$ cat src/rtl/uart_pkg.sv
// Shared types and constants for the memory-mapped UART transmitter.
// Optional build macro: UART_PARITY_EN adds the PARITY state to the FSM enum.
package uart_pkg;

    // Transmit engine states; PARITY exists only in parity-enabled builds.
    typedef enum logic [2:0] {
        IDLE,
        START,
        DATA,
`ifdef UART_PARITY_EN
        PARITY,
`endif
        STOP
    } uart_state_e;

    // Bit positions inside the status word.
    localparam int BUSY_BIT  = 0;
    localparam int FULL_BIT  = 1;
    localparam int EMPTY_BIT = 2;
    localparam int OVF_BIT   = 3;

    // Default register addresses on the data-memory port.
    localparam logic [31:0] DEF_TX_ADDR   = 32'h0000_0100;
    localparam logic [31:0] DEF_STAT_ADDR = 32'h0000_0104;

endpackage

$ cat src/rtl/sync_fifo.sv
// Single-clock FIFO with registered count, no write-to-read bypass.
// Ports: clk, reset (sync, high), push/push_data, pop/pop_data, full, empty, count.
module sync_fifo #(
    parameter int WIDTH = 8,
    parameter int DEPTH = 4
) (
    input  logic                     clk,
    input  logic                     reset,
    input  logic                     push,
    input  logic [WIDTH-1:0]         push_data,
    input  logic                     pop,
    output logic [WIDTH-1:0]         pop_data,
    output logic                     full,
    output logic                     empty,
    output logic [$clog2(DEPTH):0]   count
);

    localparam int AW = $clog2(DEPTH);
    localparam int CW = AW + 1;

    logic [WIDTH-1:0] mem [DEPTH];
    logic [AW-1:0]    wr_ptr;
    logic [AW-1:0]    rd_ptr;
    logic             do_push;
    logic             do_pop;

    assign full     = (count == CW'(DEPTH));
    assign empty    = (count == '0);
    assign do_push  = push && !full;
    assign do_pop   = pop && !empty;
    assign pop_data = mem[rd_ptr];

    always_ff @(posedge clk) begin
        if (do_push) begin
            mem[wr_ptr] <= push_data;
        end
    end

    // DEPTH is a power of two, so pointers wrap by plain overflow.
    always_ff @(posedge clk) begin
        if (reset) begin
            wr_ptr <= '0;
            rd_ptr <= '0;
            count  <= '0;
        end else begin
            if (do_push) begin
                wr_ptr <= wr_ptr + 1'b1;
            end
            if (do_pop) begin
                rd_ptr <= rd_ptr + 1'b1;
            end
            if (do_push && !do_pop) begin
                count <= count + 1'b1;
            end else if (do_pop && !do_push) begin
                count <= count - 1'b1;
            end
        end
    end

endmodule

$ cat src/rtl/mmio_uart_tx.sv
// Memory-mapped UART transmitter: TX_ADDR stores queue bytes, STAT_ADDR reads status.
// Ports: clk, reset, MemWrite, DataAdr, WriteData in; ReadData, tx, busy out. Macro: UART_PARITY_EN.
module mmio_uart_tx
    import uart_pkg::*;
#(
    parameter int          CLKS_PER_BIT = 16,
    parameter int          FIFO_DEPTH   = 4,
    parameter logic [31:0] TX_ADDR      = DEF_TX_ADDR,
    parameter logic [31:0] STAT_ADDR    = DEF_STAT_ADDR
) (
    input  logic        clk,
    input  logic        reset,
    input  logic        MemWrite,
    input  logic [31:0] DataAdr,
    input  logic [31:0] WriteData,
    output logic [31:0] ReadData,
    output logic        tx,
    output logic        busy
);

    localparam int BAUD_W = $clog2(CLKS_PER_BIT);
    localparam int CNT_W  = $clog2(FIFO_DEPTH) + 1;

    logic              tx_sel;
    logic              stat_sel;
    logic              tx_wr;
    logic              stat_wr;
    logic              at_cap;
    logic              overflow;
    logic              fifo_push;
    logic              fifo_pop;
    logic              fifo_full;
    logic              fifo_empty;
    logic [7:0]        fifo_head;
    logic [CNT_W-1:0]  fifo_count;
    uart_state_e       state;
    logic [BAUD_W-1:0] baud;
    logic              baud_wrap;
    logic [2:0]        bit_idx;
    logic [7:0]        shift;
`ifdef UART_PARITY_EN
    logic              parity_bit;
`endif

    // Only the low byte of a store is transmitted.
    logic unused_wdata;
    assign unused_wdata = ^WriteData[31:8];

    assign tx_sel   = (DataAdr == TX_ADDR);
    assign stat_sel = (DataAdr == STAT_ADDR);
    assign tx_wr    = MemWrite && tx_sel;
    assign stat_wr  = MemWrite && stat_sel;

    // Capacity is judged on the registered count, so a same-cycle pop
    // never rescues a push into a full FIFO.
    assign at_cap    = (fifo_count == CNT_W'(FIFO_DEPTH));
    assign fifo_push = tx_wr && !at_cap;
    assign fifo_pop  = (state == IDLE) && !fifo_empty;

    sync_fifo #(
        .WIDTH (8),
        .DEPTH (FIFO_DEPTH)
    ) u_fifo (
        .clk       (clk),
        .reset     (reset),
        .push      (fifo_push),
        .push_data (WriteData[7:0]),
        .pop       (fifo_pop),
        .pop_data  (fifo_head),
        .full      (fifo_full),
        .empty     (fifo_empty),
        .count     (fifo_count)
    );

    // Set beats clear if both happen in one cycle.
    always_ff @(posedge clk) begin
        if (reset) begin
            overflow <= 1'b0;
        end else if (tx_wr && at_cap) begin
            overflow <= 1'b1;
        end else if (stat_wr) begin
            overflow <= 1'b0;
        end
    end

    always_comb begin
        ReadData = '0;
        if (stat_sel) begin
            ReadData[BUSY_BIT]  = busy;
            ReadData[FULL_BIT]  = fifo_full;
            ReadData[EMPTY_BIT] = fifo_empty;
            ReadData[OVF_BIT]   = overflow;
        end
    end

    assign busy      = (state != IDLE) || !fifo_empty;
    assign baud_wrap = (baud == BAUD_W'(CLKS_PER_BIT - 1));

    // tx is registered alongside each state change so the line level
    // always matches the state that is being entered.
    always_ff @(posedge clk) begin
        if (reset) begin
            state   <= IDLE;
            baud    <= '0;
            bit_idx <= '0;
            shift   <= '0;
            tx      <= 1'b1;
`ifdef UART_PARITY_EN
            parity_bit <= 1'b0;
`endif
        end else begin
            baud <= baud_wrap ? '0 : baud + 1'b1;
            unique case (state)
                IDLE: begin
                    baud <= '0;
                    tx   <= 1'b1;
                    if (!fifo_empty) begin
                        shift   <= fifo_head;
                        bit_idx <= '0;
                        tx      <= 1'b0;
                        state   <= START;
`ifdef UART_PARITY_EN
                        parity_bit <= ^fifo_head;
`endif
                    end
                end
                START: begin
                    if (baud_wrap) begin
                        tx    <= shift[0];
                        state <= DATA;
                    end
                end
                DATA: begin
                    if (baud_wrap) begin
                        if (bit_idx == 3'd7) begin
`ifdef UART_PARITY_EN
                            tx    <= parity_bit;
                            state <= PARITY;
`else
                            tx    <= 1'b1;
                            state <= STOP;
`endif
                        end else begin
                            shift   <= shift >> 1;
                            tx      <= shift[1];
                            bit_idx <= bit_idx + 1'b1;
                        end
                    end
                end
`ifdef UART_PARITY_EN
                PARITY: begin
                    if (baud_wrap) begin
                        tx    <= 1'b1;
                        state <= STOP;
                    end
                end
`endif
                STOP: begin
                    if (baud_wrap) begin
                        tx    <= 1'b1;
                        state <= IDLE;
                    end
                end
                default: begin
                    tx    <= 1'b1;
                    state <= IDLE;
                end
            endcase
        end
    end

endmodule

$ cat config.mk
export PLATFORM = asap7
export DESIGN_NAME = mmio_uart_tx
export DESIGN_NICKNAME = d
export VERILOG_FILES = /design/src/rtl/uart_pkg.sv /design/src/rtl/sync_fifo.sv /design/src/rtl/mmio_uart_tx.sv
export SDC_FILE = /design/constraint.sdc
export NUM_CORES = 1
export LEC_CHECK = 0
export ABC_AREA = 0
export BUFFER_PORTS_ARGS = -buffer_cell BUFx4_ASAP7_75t_R
export CAP_MARGIN = 20
export CORE_MARGIN = 1.2
export CORE_UTILIZATION = 40
export CORNER = TC
export DETAILED_ROUTE_END_ITERATION = 12
export PLACE_DENSITY_LB_ADDON = 0.08
export SLEW_MARGIN = 20
export SYNTH_ARGS = -nofsm -noshare
export SYNTH_HDL_FRONTEND = slang
export SYNTH_SLANG_ARGS = --single-unit
$ cat constraint.sdc
# times in ps, capacitances in fF
create_clock -name clk -period 790 [get_ports clk]
set_clock_uncertainty 15 [all_clocks]
set_input_delay 39.5 -clock clk [delete_from_list [all_inputs] [get_ports clk]]
set_output_delay 39.5 -clock clk [all_outputs]
set_load 0.5 [all_outputs]
### Word-level counts from Yosys, hierarchy flattened

Memories as Yosys holds them, arrays and structs flattened. A register that Yosys moved wholly into a read port is not among the register bits.
Index checks and enable logic that the tools add are counted.

* register bits after elaboration: 27
* bits in writable memories: 32
* input bits: 67
* output and inout bits: 34
* logic and storage cells: 83
* memories kept: 1

* add/sub/neg operators: 6
* equal/unequal tests: 14
* multiplexer cells: 29
* reduce and logical (&&, ||, !) cells: 24

Memories
* u_fifo.mem: words 4, width 8, rd ports 1, clocked after memory_dff 1, wr ports 1, RTL line sync_fifo.sv:21 `logic [WIDTH-1:0] mem [DEPTH];`

Operator list (count)
* $eq 32x9->1 const B: 2
* $mux 3: 10
* $mux 8: 3
* $pmux 8 s2: 1
* $ne 2x2->1 const B: 6
* $pmux 3 s4: 1
* $logic_and 1x1->1: 9
* $mux 1: 9
* $add 3x1->3 const B: 2
* $eq 3x2->1 const B: 2
* $eq 3x3->1 const B: 2
* $logic_not 3->1: 2
* $pmux 3 s2: 1
* $reduce_bool 2->1: 3
* $reduce_and 5->1: 1
* $add 2x1->2 const B: 2
* $add 4x1->4 const B: 1
* $eq 4x4->1 const B: 1
* $logic_not 1->1: 4
* $mux 2: 2
* $mux 4: 1
* $pmux 1 s4: 1
* $reduce_and 4->1: 1
* $eq 3x1->1 const B: 1
* 5 further kinds: 5

### Logic depth before layout (Yosys ltp)

Gate-level depths: netlist of run 1.

* depth in word-level cells: 8
* gate-level depth with buffers: 9
* depth with buffers taken out: 6

### Cells and area by module

From an unflattened synthesis of run 1, not the netlist that was laid out.

* cell total of the unflattened synthesis: 387
* area total of the unflattened synthesis: 46.569 um^2

Modules (own cells, without submodules)
* sync_fifo: times used 1, cells each 230, area each 28.970 um^2, sequential area each 11.956 um^2
* mmio_uart_tx: times used 1, cells each 157, area each 17.598 um^2, sequential area each 5.540 um^2

### Least setup slack after synthesis of run 1

No wires, ideal clock.

* path type: input port to flip-flop
* start: input port DataAdr[9]
* end: memory u_fifo.mem[0][5]
* setup time: 17.5 ps
* data arrival time: 302.8 ps
* required time: 757.5 ps
* setup slack: 454.8 ps
* stages on the path: 8
* buffers on the path: 2
* cell sequence: OR4x1 -> OR5x1 -> OR5x1 -> OR5x1 -> BUFx6f -> BUFx12f -> NAND2x1 -> OA21x2

* word-level cells in the longest chain between the ends: 6

Ends and longest elaborated chain
* start: declaration: RTL line mmio_uart_tx.sv:14 `input logic [31:0] DataAdr,`
* $eq 32x9->1: RTL line mmio_uart_tx.sv:49 `assign tx_sel = (DataAdr == TX_ADDR);`
* $logic_and 1x1->1: RTL line mmio_uart_tx.sv:51 `assign tx_wr = MemWrite && tx_sel;`
* $logic_and 1x1->1: RTL line mmio_uart_tx.sv:57 `assign fifo_push = tx_wr && !at_cap;`
* $logic_and 1x1->1: RTL line sync_fifo.sv:29 `assign do_push = push && !full;`
* $mux 1: RTL line sync_fifo.sv:34 `if (do_push) begin`
* $mux 1 (not written as such): RTL line sync_fifo.sv:35 `mem[wr_ptr] <= push_data;`
* end: declaration: RTL line sync_fifo.sv:21

Every way passes these cells.

### Final worst setup path of run 1

* start: register u_fifo.count[0]
* end: register shift[7]

* word-level cells in the longest chain between the ends: 3

Ends and longest elaborated chain
* start: declaration: RTL line sync_fifo.sv:15 `output logic [$clog2(DEPTH):0] count`
* start signal: assignment: RTL line sync_fifo.sv:53 `count <= count + 1'b1;`
* start signal: assignment: RTL line sync_fifo.sv:55 `count <= count - 1'b1;`
* $logic_not 3->1: RTL line sync_fifo.sv:28 `assign empty = (count == '0);`
* $ne 2x2->1 (no line)
* $reduce_and 4->1 (no line)
* end signal: assignment: RTL line mmio_uart_tx.sv:118 `shift <= fifo_head;`
* end signal: assignment: RTL line mmio_uart_tx.sv:144 `shift <= shift >> 1;`
* end: declaration: RTL line mmio_uart_tx.sv:40 `logic [7:0] shift;`

Every way passes these cells.
A chain may end at the register's enable or synchronous reset.

==> impl_metrics.env, run 1 <==
export IMPL_status="finished clean"
export IMPL_hold_viol=0
export IMPL_synthCells=378
export IMPL_cp_arrival_ps=384
export IMPL_grt_pass1_vias=3111
export IMPL_p_leak_nw=51.9
export IMPL_routedWlPerCell_um=1.71
export IMPL_grt_use_total_pct=6.36
export IMPL_end_kind="register"
export IMPL_drc=0
export IMPL_syn_area_um2=46.7
export IMPL_finalWirelength_um=874
export IMPL_core_area_um2=113
export IMPL_cts_htree_levels=3
export IMPL_finalWeightedCongestion=0.524
export IMPL_grt_max_degree=20
export IMPL_cp_slowest_cell="DFFHQNx1"
export IMPL_clk_pin_slew_ps=22
export IMPL_clk_latency_ps=62
export IMPL_worst_setup_path_type="reg2reg"
export IMPL_drive_gt1_share_pct=36.4
export IMPL_synthTopCellsByCount="NAND2x1, DFFHQNx1, BUFx2, INVx1, OA21x2"
export IMPL_ys_warn_count=1
export IMPL_die_area_um2=174
export IMPL_start_util_pct=41.3
export IMPL_powerDensity_mw_per_mm2=5950
export IMPL_synthToLayoutAreaGrowth_pct=16.2
export IMPL_grt_overflow=0
export IMPL_finalCritPeriodShare_pct=44.3
export IMPL_synth_cell_type_count=30
export IMPL_path_cells="AND3x1 -> NOR2x1 -> OAI22x1 -> INVx1 -> OR2x2 -> AOI21x1"
export IMPL_wl_m3_um=379
export IMPL_max_stage_delay_ps=78
export IMPL_clk_path_buf_depth=2
export IMPL_tightest_slew_ps=154
export IMPL_clockRootBuffer="BUFx4"
export IMPL_synth_top_cell_area_share_pct=37.4
export IMPL_crit_fanout=12
export IMPL_required_ps=824
export IMPL_finalSetupViolCount=0
export IMPL_chipWidth_um=13.2
export IMPL_ys_ff_latch=60
export IMPL_final_core_util_pct=48.0
export IMPL_cts_repair_resized=0
export IMPL_io_buffers=48
export IMPL_antennaDiodeCount=0
export IMPL_cts_setup_buffers=0
export IMPL_routedLengthm2_um=374
export IMPL_wl_m4_um=40
export IMPL_synth_avg_cell_area_um2=0.124
export IMPL_postRouteAntennaNets=0
export IMPL_clock_sinks=60
export IMPL_rsz0062_at_grt="no"
export IMPL_rows=39
export IMPL_synthTopCellsByArea="DFFHQNx1, NAND2x1, OA21x2"
export IMPL_vias=3218
export IMPL_io_pins=101
export IMPL_vias_per_cell=6.29
export IMPL_cts_hold_buf=10
export IMPL_firstDrtPassIters=2
export IMPL_drt_iter0_drc=68
export IMPL_synth_most_common_cell="NAND2x1"
export IMPL_cts_made_buffers=9
export IMPL_hold_class="in2reg"
export IMPL_grt_pass1_wl_um=1440
export IMPL_tns_ps=0
export IMPL_finalCriticalPeriod_ps=350
export IMPL_seq_area_frac_synth_pct=37.4
export IMPL_place_hpwl_um=646
export IMPL_slew_headroom_pct=51.8
export IMPL_synthArstFlopShare_pct=0
export IMPL_max_freq_ghz=2.86
export IMPL_startpoint_type="register"
export IMPL_synth_flop_cell="DFFHQNx1"
export IMPL_nNetsFinal=497
export IMPL_tritoncts="done"
export IMPL_cap_violations=0
export IMPL_synth_top_area_cell="DFFHQNx1"
export IMPL_ir_worst_vdd_v=0.00285
export IMPL_drv_slew=0
export IMPL_die_h_um=13.2
critical path: cells and delay by family, from the launching register on:
kind / cells / cell delay [ps]
flops: 1 / 78
simple gates: 3 / 125
buf+inv: 1 / 55
compound gates: 2 / 61
cells by family after synthesis:
family | Yosys count | synth area share (%)
other | 1 | 0.0936
AND/OR/NAND/NOR | 143 | 28.0
flip-flops | 60 | 37.4
AO/OA/AOI/OAI | 89 | 20.9
XOR/XNOR | 3 | 1.03
buffers and inverters | 82 | 12.6
registers in the layout, indices dropped and copies added, names as in the netlist, named ones only:
register and count:
bit_idx 3, tx 1, overflow 1, baud 4
u_fifo.mem 32, shift 8, u_fifo.rd_ptr 2, state 2
u_fifo.wr_ptr 2, u_fifo.count 3
cell usage in the layout (no fill, tap or decap):
master	instances
AOI21x1	5
OR3x1	18
BUFx24	2
AND2x2	12
AO31x2	1
OA211x2	23
OR4x2	2
OR5x1	9
OAI22x1	2
NAND2x1	65
NOR2x1	8
AND4x1	1
NOR3x1	1
TIELOx1	28
OR4x1	8
AND5x1	1
DFFHQNx1	60
AO21x1	15
OR2x2	7
AND3x1	11
BUFx10	3
AO221x1	1
BUFx2	12
OA21x2	34
BUFx6f	2
XNOR2x2	2
XOR2x2	1
AOI221x1	1
INVx1	35
BUFx4	57
OAI21x1	6
AO22x1	1
per-stage QoR:
step	cells	cell area, um2	power, mW	hold slack (ps)	worst slack [ps]
2_1_floorplan	405	47.9	0.213	35.3	455
3_3_place_gp	484	50.7	0.226	37.2	381
3_5_place_dp	486	51.0	0.230	37.7	381
4_1_cts	511	54.2	0.325	0.754	439
5_1_grt	512	54.3	0.335	6.76	426
6_report	512	54.3	0.323	10.6	440
routing by layer:
metal	track usage (%)	up-vias	part of all wire, %
M7	0	-	0
M6	0	0	0
M5	4.52	0	9.2
M4	1.93	84	4.6
M3	11.0	131	43
M2	14.1	1672	43
M1	-	1331	-
report_power, final:
part           switching (mW)  internal [mW]  leakage [nW]  total [mW]
Combinational          0.0544         0.0503          35.4       0.105
Clock                  0.0339         0.0626          3.50      0.0964
Sequential             0.0135          0.108          13.0       0.122
final timing paths:
path | startpoint | endpoint | slack (ps) | cells past startpoint
min reg2reg | bit_idx[2] | bit_idx[2] | 38 | 1
min | WriteData[3] | u_fifo.mem[1][3] | 11 | 3
max | u_fifo.count[0] | shift[7] | 440 | 6
max reg2reg | u_fifo.count[0] | shift[7] | 440 | 6
layout make-up:
class / count / area (um2)
timing repair buffer: 61 / 5.99
inverter: 35 / 1.53
tie: 28 / 1.22
clock buffer: 15 / 2.48
tap: 78 / 2.27
sequential: 60 / 17.5
fill: 635 / 58.9
multi-input combinational: 235 / 23.3
No activity file was read; power rests on OpenSTA's default activity.
==> run 2: changes to the inputs <==
==> constraint.sdc (replaced) <==
# times in ps, capacitances in fF
create_clock -name clk -period 340 [get_ports clk]
set_clock_uncertainty 15 [all_clocks]
set_input_delay 17 -clock clk [delete_from_list [all_inputs] [get_ports clk]]
set_output_delay 17 -clock clk [all_outputs]
set_load 0.5 [all_outputs]
==> run 2 against run 1 <==
Compared with the run above:
- critical path type unchanged
- global-route usage about the same
- clock power increased by 72%
- maximum frequency increased by 15%
- die area did not move
- worst setup slack got worse by 410 ps
- final cell count grew 3.3%
- sequential cell count stayed put
- combinational power up 150%
- via count increased by 1.2%
- critical path depth up 1
- largest power group unchanged
- first-iteration DRC count is 37% lower
==> impl_metrics.env, run 2 (synthesized netlist as in run 1, its figures left out) <==
export IMPL_status="finished clean"
export IMPL_antennaDiodeCount=0
export IMPL_grt_pass1_vias=3289
export IMPL_tns_ps=0
export IMPL_cts_made_buffers=9
export IMPL_synthToLayoutAreaGrowth_pct=17.7
export IMPL_crit_end="u_fifo.mem[1][6]"
export IMPL_largest_register_ffs=32
export IMPL_max_freq_ghz=3.28
export IMPL_finalSetupViolCount=0
export IMPL_clockRootBuffer="BUFx4"
export IMPL_drc=0
export IMPL_regToRegStartpoint="u_fifo.count[0]"
export IMPL_rows=39
export IMPL_finalCriticalPeriod_ps=305
export IMPL_rsz0062_at_grt="no"
export IMPL_die_area_um2=174
export IMPL_end_kind="register"
export IMPL_postRouteAntennaNets=0
export IMPL_drv_slew=0
export IMPL_grt_use_total_pct=6.37
export IMPL_place_hpwl_um=636
export IMPL_io_pins=101
export IMPL_worst_setup_path_type="reg2reg"
export IMPL_die_h_um=13.2
export IMPL_p_leak_nw=53.1
export IMPL_cap_violations=0
export IMPL_layout_commonest_cell="NAND2x1"
export IMPL_placed_cell_area_um2=51.7
export IMPL_grt_pass1_wl_um=1450
export IMPL_worstReg2RegEnd="u_fifo.mem[1][6]"
export IMPL_grt_max_degree=31
export IMPL_start_util_pct=41.3
export IMPL_clk_latency_ps=63
export IMPL_cp_arrival_ps=341
export IMPL_r2r_slack_ps=35
export IMPL_top_register="u_fifo.mem"
export IMPL_ir_worst_vdd_v=0.00563
export IMPL_crit_fanout=16
export IMPL_tritoncts="done"
export IMPL_finalWirelength_um=865
export IMPL_cts_htree_levels=3
export IMPL_startpoint="u_fifo.count[0]"
export IMPL_tightest_slew_ps=126
export IMPL_drive_gt1_share_pct=38.8
export IMPL_routedWlPerCell_um=1.64
export IMPL_finalCritPeriodShare_pct=89.8
export IMPL_cts_setup_buffers=0
export IMPL_clock_sinks=60
export IMPL_clk_path_buf_depth=2
export IMPL_grt_overflow=0
export IMPL_required_ps=376
export IMPL_clk_pin_slew_ps=23
export IMPL_drt_iter0_drc=43
export IMPL_powerDensity_mw_per_mm2=12700
export IMPL_hold_class="in2reg"
export IMPL_fin_area_um2=55.0
export IMPL_nNetsFinal=513
export IMPL_io_buffers=48
export IMPL_top_regs="u_fifo.mem (32), shift (8), baud (4)"
export IMPL_hold_viol=0
export IMPL_vias=3258
export IMPL_chipWidth_um=13.2
export IMPL_fillCellCount=661
export IMPL_core_area_um2=113
export IMPL_slew_headroom_pct=60.6
export IMPL_ff2ff_path_depth=7
export IMPL_firstDrtPassIters=3
export IMPL_finalWeightedCongestion=0.518
export IMPL_startpoint_type="register"
export IMPL_final_cell_mix="NAND2x1, DFFHQNx1, BUFx4, INVx1, OA21x2"
export IMPL_vias_per_cell=6.16
## run 2: cell type report
class	count	area [um2]	area share, %
Inverter	35	1.53	2.78
Clock inverter	4	0.350	0.636
Sequential cell	60	17.5	31.8
Tap cell	78	2.27	4.14
Multi-Input combinational cell	235	23.3	42.4
Tie cell	28	1.22	2.23
Clock buffer	12	1.44	2.62
Timing Repair Buffer	77	7.38	13.4
## run 2: layer usage
metal | global-route usage (%) | vias up | routed length [um]
M1 | - | 1364 | -
M2 | 13.7 | 1691 | 364
M3 | 11.5 | 127 | 377
M4 | 2.37 | 76 | 50
M5 | 3.87 | 0 | 73
M6 | 0 | 0 | 0
M7 | 0 | - | 0
## run 2: worst min path at each step
stage	start	cells after the start	to	slack (ps)
floorplan	WriteData[0]	1	u_fifo.mem[0][0]	13
global placement	reset	2	bit_idx[1]	32
detailed placement	reset	2	shift[7]	32
CTS	reset	4	shift[7]	2
global route	reset	4	shift[7]	2
finish	reset	4	shift[7]	3
## run 2: timing repair
action                    CTS  global route
hold buffers               20             0
gates resized for setup     0             0
hold endpoints to repair   40             0
## run 2: through the flow
stage	cells	setup slack, ps	hold WS (ps)	utilization, %	total power, mW
final	529	34.8	2.77	48.6	0.696
after CTS	529	37.9	1.71	48.6	0.700
after detailed placement	493	0.857	32.5	45.7	0.537
after floorplan	405	27.3	12.8	-	0.494
after global placement	493	1.35	32.2	45.7	0.535
after global routing	529	25.8	1.83	48.6	0.724
## run 2: where the power goes
group / leakage [nW] / switching (mW) / internal (mW) / total (mW)
sequential: 13.0 / 0.0214 / 0.251 / 0.273
clock: 2.23 / 0.0825 / 0.0832 / 0.166
combinational: 37.9 / 0.137 / 0.121 / 0.258
total: 53.1 / 0.241 / 0.455 / 0.696
## run 2: critical path, cell delays in order (launching register included)
cell and delay (ps):
DFFHQNx1 77, NAND2x1 30, OR2x2 28, NAND2x1 17, OR5x1 52, BUFx6f 26, NAND2x1 16, OA21x2 22
==> run 3: changes to the inputs <==
--- a/config.mk
+++ b/config.mk
@@ -6,12 +6,12 @@
 export NUM_CORES = 1
 export LEC_CHECK = 0
 export ABC_AREA = 0
-export BUFFER_PORTS_ARGS = -buffer_cell BUFx4_ASAP7_75t_R
 export CAP_MARGIN = 20
 export CORE_MARGIN = 1.2
 export CORE_UTILIZATION = 40
 export CORNER = TC
 export DETAILED_ROUTE_END_ITERATION = 12
+export DONT_BUFFER_PORTS = 1
 export PLACE_DENSITY_LB_ADDON = 0.08
 export SLEW_MARGIN = 20
 export SYNTH_ARGS = -nofsm -noshare
==> run 3 against run 2 <==
Compared with the run above:
- register-to-register slack lost 11 ps
- largest power group unchanged
- design area shrank 3.8%
- core utilization shrank 1.8 points
- sequential power about the same
- final cell count decreased by 2.6%
- die area unchanged
==> impl_metrics.env, run 3 (synthesized netlist as in run 1, its figures left out) <==
export IMPL_drive_gt1_share_pct=36.8
export IMPL_finalWirelength_um=876
export IMPL_die_area_um2=174
export IMPL_vias_per_cell=6.20
export IMPL_power_share_clock_pct=27.5
export IMPL_max_stage_delay_ps=85
export IMPL_clock_sinks=60
export IMPL_clk_path_buf_depth=2
export IMPL_finalCriticalPeriod_ps=316
export IMPL_r2r_slack_ps=24
export IMPL_rsz0062_at_grt="no"
export IMPL_comb_power_share_pct=33.6
export IMPL_final_core_util_pct=46.8
export IMPL_ir_worst_vdd_v=0.00617
export IMPL_routedWlPerCell_um=1.70
export IMPL_worst_setup_path_type="reg2reg"
export IMPL_grt_pass1_wl_um=1400
export IMPL_grt_overflow=0
export IMPL_drc=0
export IMPL_tightest_slew_ps=124
export IMPL_cp_arrival_ps=351
export IMPL_cts_htree_levels=3
export IMPL_firstDrtPassIters=2
export IMPL_top_regs="u_fifo.mem (32), shift (8), baud (4)"
export IMPL_cts_setup_buffers=0
export IMPL_core_area_um2=113
export IMPL_io_pins=101
export IMPL_rows=39
export IMPL_start_util_pct=41.3
export IMPL_synthToLayoutAreaGrowth_pct=13.2
export IMPL_crit_fanout=10
export IMPL_p_leak_nw=50.9
export IMPL_status="finished clean"
export IMPL_finalWeightedCongestion=0.529
export IMPL_powerDensity_mw_per_mm2=13400
export IMPL_place_hpwl_um=596
export IMPL_seqPwrFrac_pct=38.9
export IMPL_finalCritPeriodShare_pct=93.0
export IMPL_swShare_pct=33.2
export IMPL_vias=3193
export IMPL_cts_made_buffers=9
export IMPL_required_ps=375
export IMPL_grt_pass1_vias=3154
export IMPL_largest_register_ffs=32
export IMPL_io_buffers=0
export IMPL_hold_class="in2reg"
export IMPL_drv_slew=0
export IMPL_switching_power_mw=0.235
export IMPL_die_h_um=13.2
export IMPL_clockRootBuffer="BUFx4"
export IMPL_p_int_mw=0.472
export IMPL_hold_viol=0
export IMPL_slew_headroom_pct=61.2
export IMPL_cap_violations=0
export IMPL_drt_iter0_drc=36
export IMPL_grt_max_degree=31
export IMPL_startpoint_type="register"
export IMPL_finalSetupViolCount=0
export IMPL_clk_latency_ps=62
export IMPL_layoutNonFillerInstCount=515
export IMPL_layout_commonest_cell="NAND2x1"
export IMPL_final_cell_mix="NAND2x1, DFFHQNx1, BUFx2, INVx1, OA21x2"
export IMPL_postRouteAntennaNets=0
export IMPL_end_kind="register"
export IMPL_grt_use_total_pct=6.18
export IMPL_tritoncts="done"
export IMPL_top_register="u_fifo.mem"
export IMPL_antennaDiodeCount=0
export IMPL_max_freq_ghz=3.16
export IMPL_path_cells="NAND2x1 -> NOR2x1 -> OAI22x1 -> INVx1 -> AO21x1 -> AOI21x1 -> BUFx2"
export IMPL_chipWidth_um=13.2
export IMPL_cp_slowest_cell="DFFHQNx1"
export IMPL_nNetsFinal=499
export IMPL_dp_cells=444
export IMPL_clk_pin_slew_ps=20
export IMPL_tns_ps=0
run 3: critical path, delay by kind of cell (launching register included):
kind	cells	cell delay, ps
buffers and inverters	2	58
DFF	1	85
AOI/OAI and AO/OA	3	67
and+or+nand+nor	2	79
run 3: stage by stage:
| stage | cell area [um2] | hold WS [ps] | power, mW | setup WS (ps) |
|---|---|---|---|---|
| 2_1_floorplan | 47.9 | 12.8 | 0.494 | 27.3 |
| 3_3_place_gp | 46.8 | -1.66 | 0.510 | 27.2 |
| 3_5_place_dp | 46.8 | -1.14 | 0.511 | 24.9 |
| 4_1_cts | 52.8 | 0.262 | 0.712 | 21.9 |
| 5_1_grt | 52.9 | 0.447 | 0.734 | 6.75 |
| 6_report | 52.9 | 3.07 | 0.707 | 23.9 |
run 3: cell type report:
type                    instances  area (um2)
fillers                       627        60.2
multi-input cells             235        23.3
flip-flops and latches         60        17.5
repair buffers                 63        4.94
well taps                      78        2.27
clock buffers                  15        2.07
inverters                      35        1.53
tie cells                      28        1.22
clock inverters                 1      0.0729
run 3: power groups by stage:
| stage | logic [mW] | registers (mW) | clock network [mW] |
|---|---|---|---|
| finish | 0.238 | 0.275 | 0.194 |
| global route | 0.253 | 0.277 | 0.204 |
| CTS | 0.240 | 0.275 | 0.197 |
| detailed placement | 0.227 | 0.284 | 0 |
| global placement | 0.226 | 0.284 | 0 |
| floorplan | 0.221 | 0.273 | 0 |
run 3: path summary, 6_finish.rpt:
check / endpoint / startpoint / cells after the start
max: bit_idx[1] / state[1] / 7
min: u_fifo.mem[2][7] / WriteData[7] / 4
max reg2reg: bit_idx[1] / state[1] / 7
min reg2reg: bit_idx[2] / bit_idx[2] / 1
run 3: what timing repair did:
action	4_1_cts	5_1_grt
setup endpoints to repair	0	0
endpoints found under the hold margin	48	2
hold buffers	54	1
resized for setup	0	0
run 3: layer usage:
| layer | global-route usage, % | vias to the layer above | routed length, um |
|---|---|---|---|
| M7 | 0 | - | 0 |
| M6 | 0 | 0 | 0 |
| M5 | 3.30 | 0 | 63 |
| M4 | 2.26 | 62 | 57 |
| M3 | 11.5 | 141 | 387 |
| M2 | 13.3 | 1654 | 367 |
| M1 | - | 1336 | - |
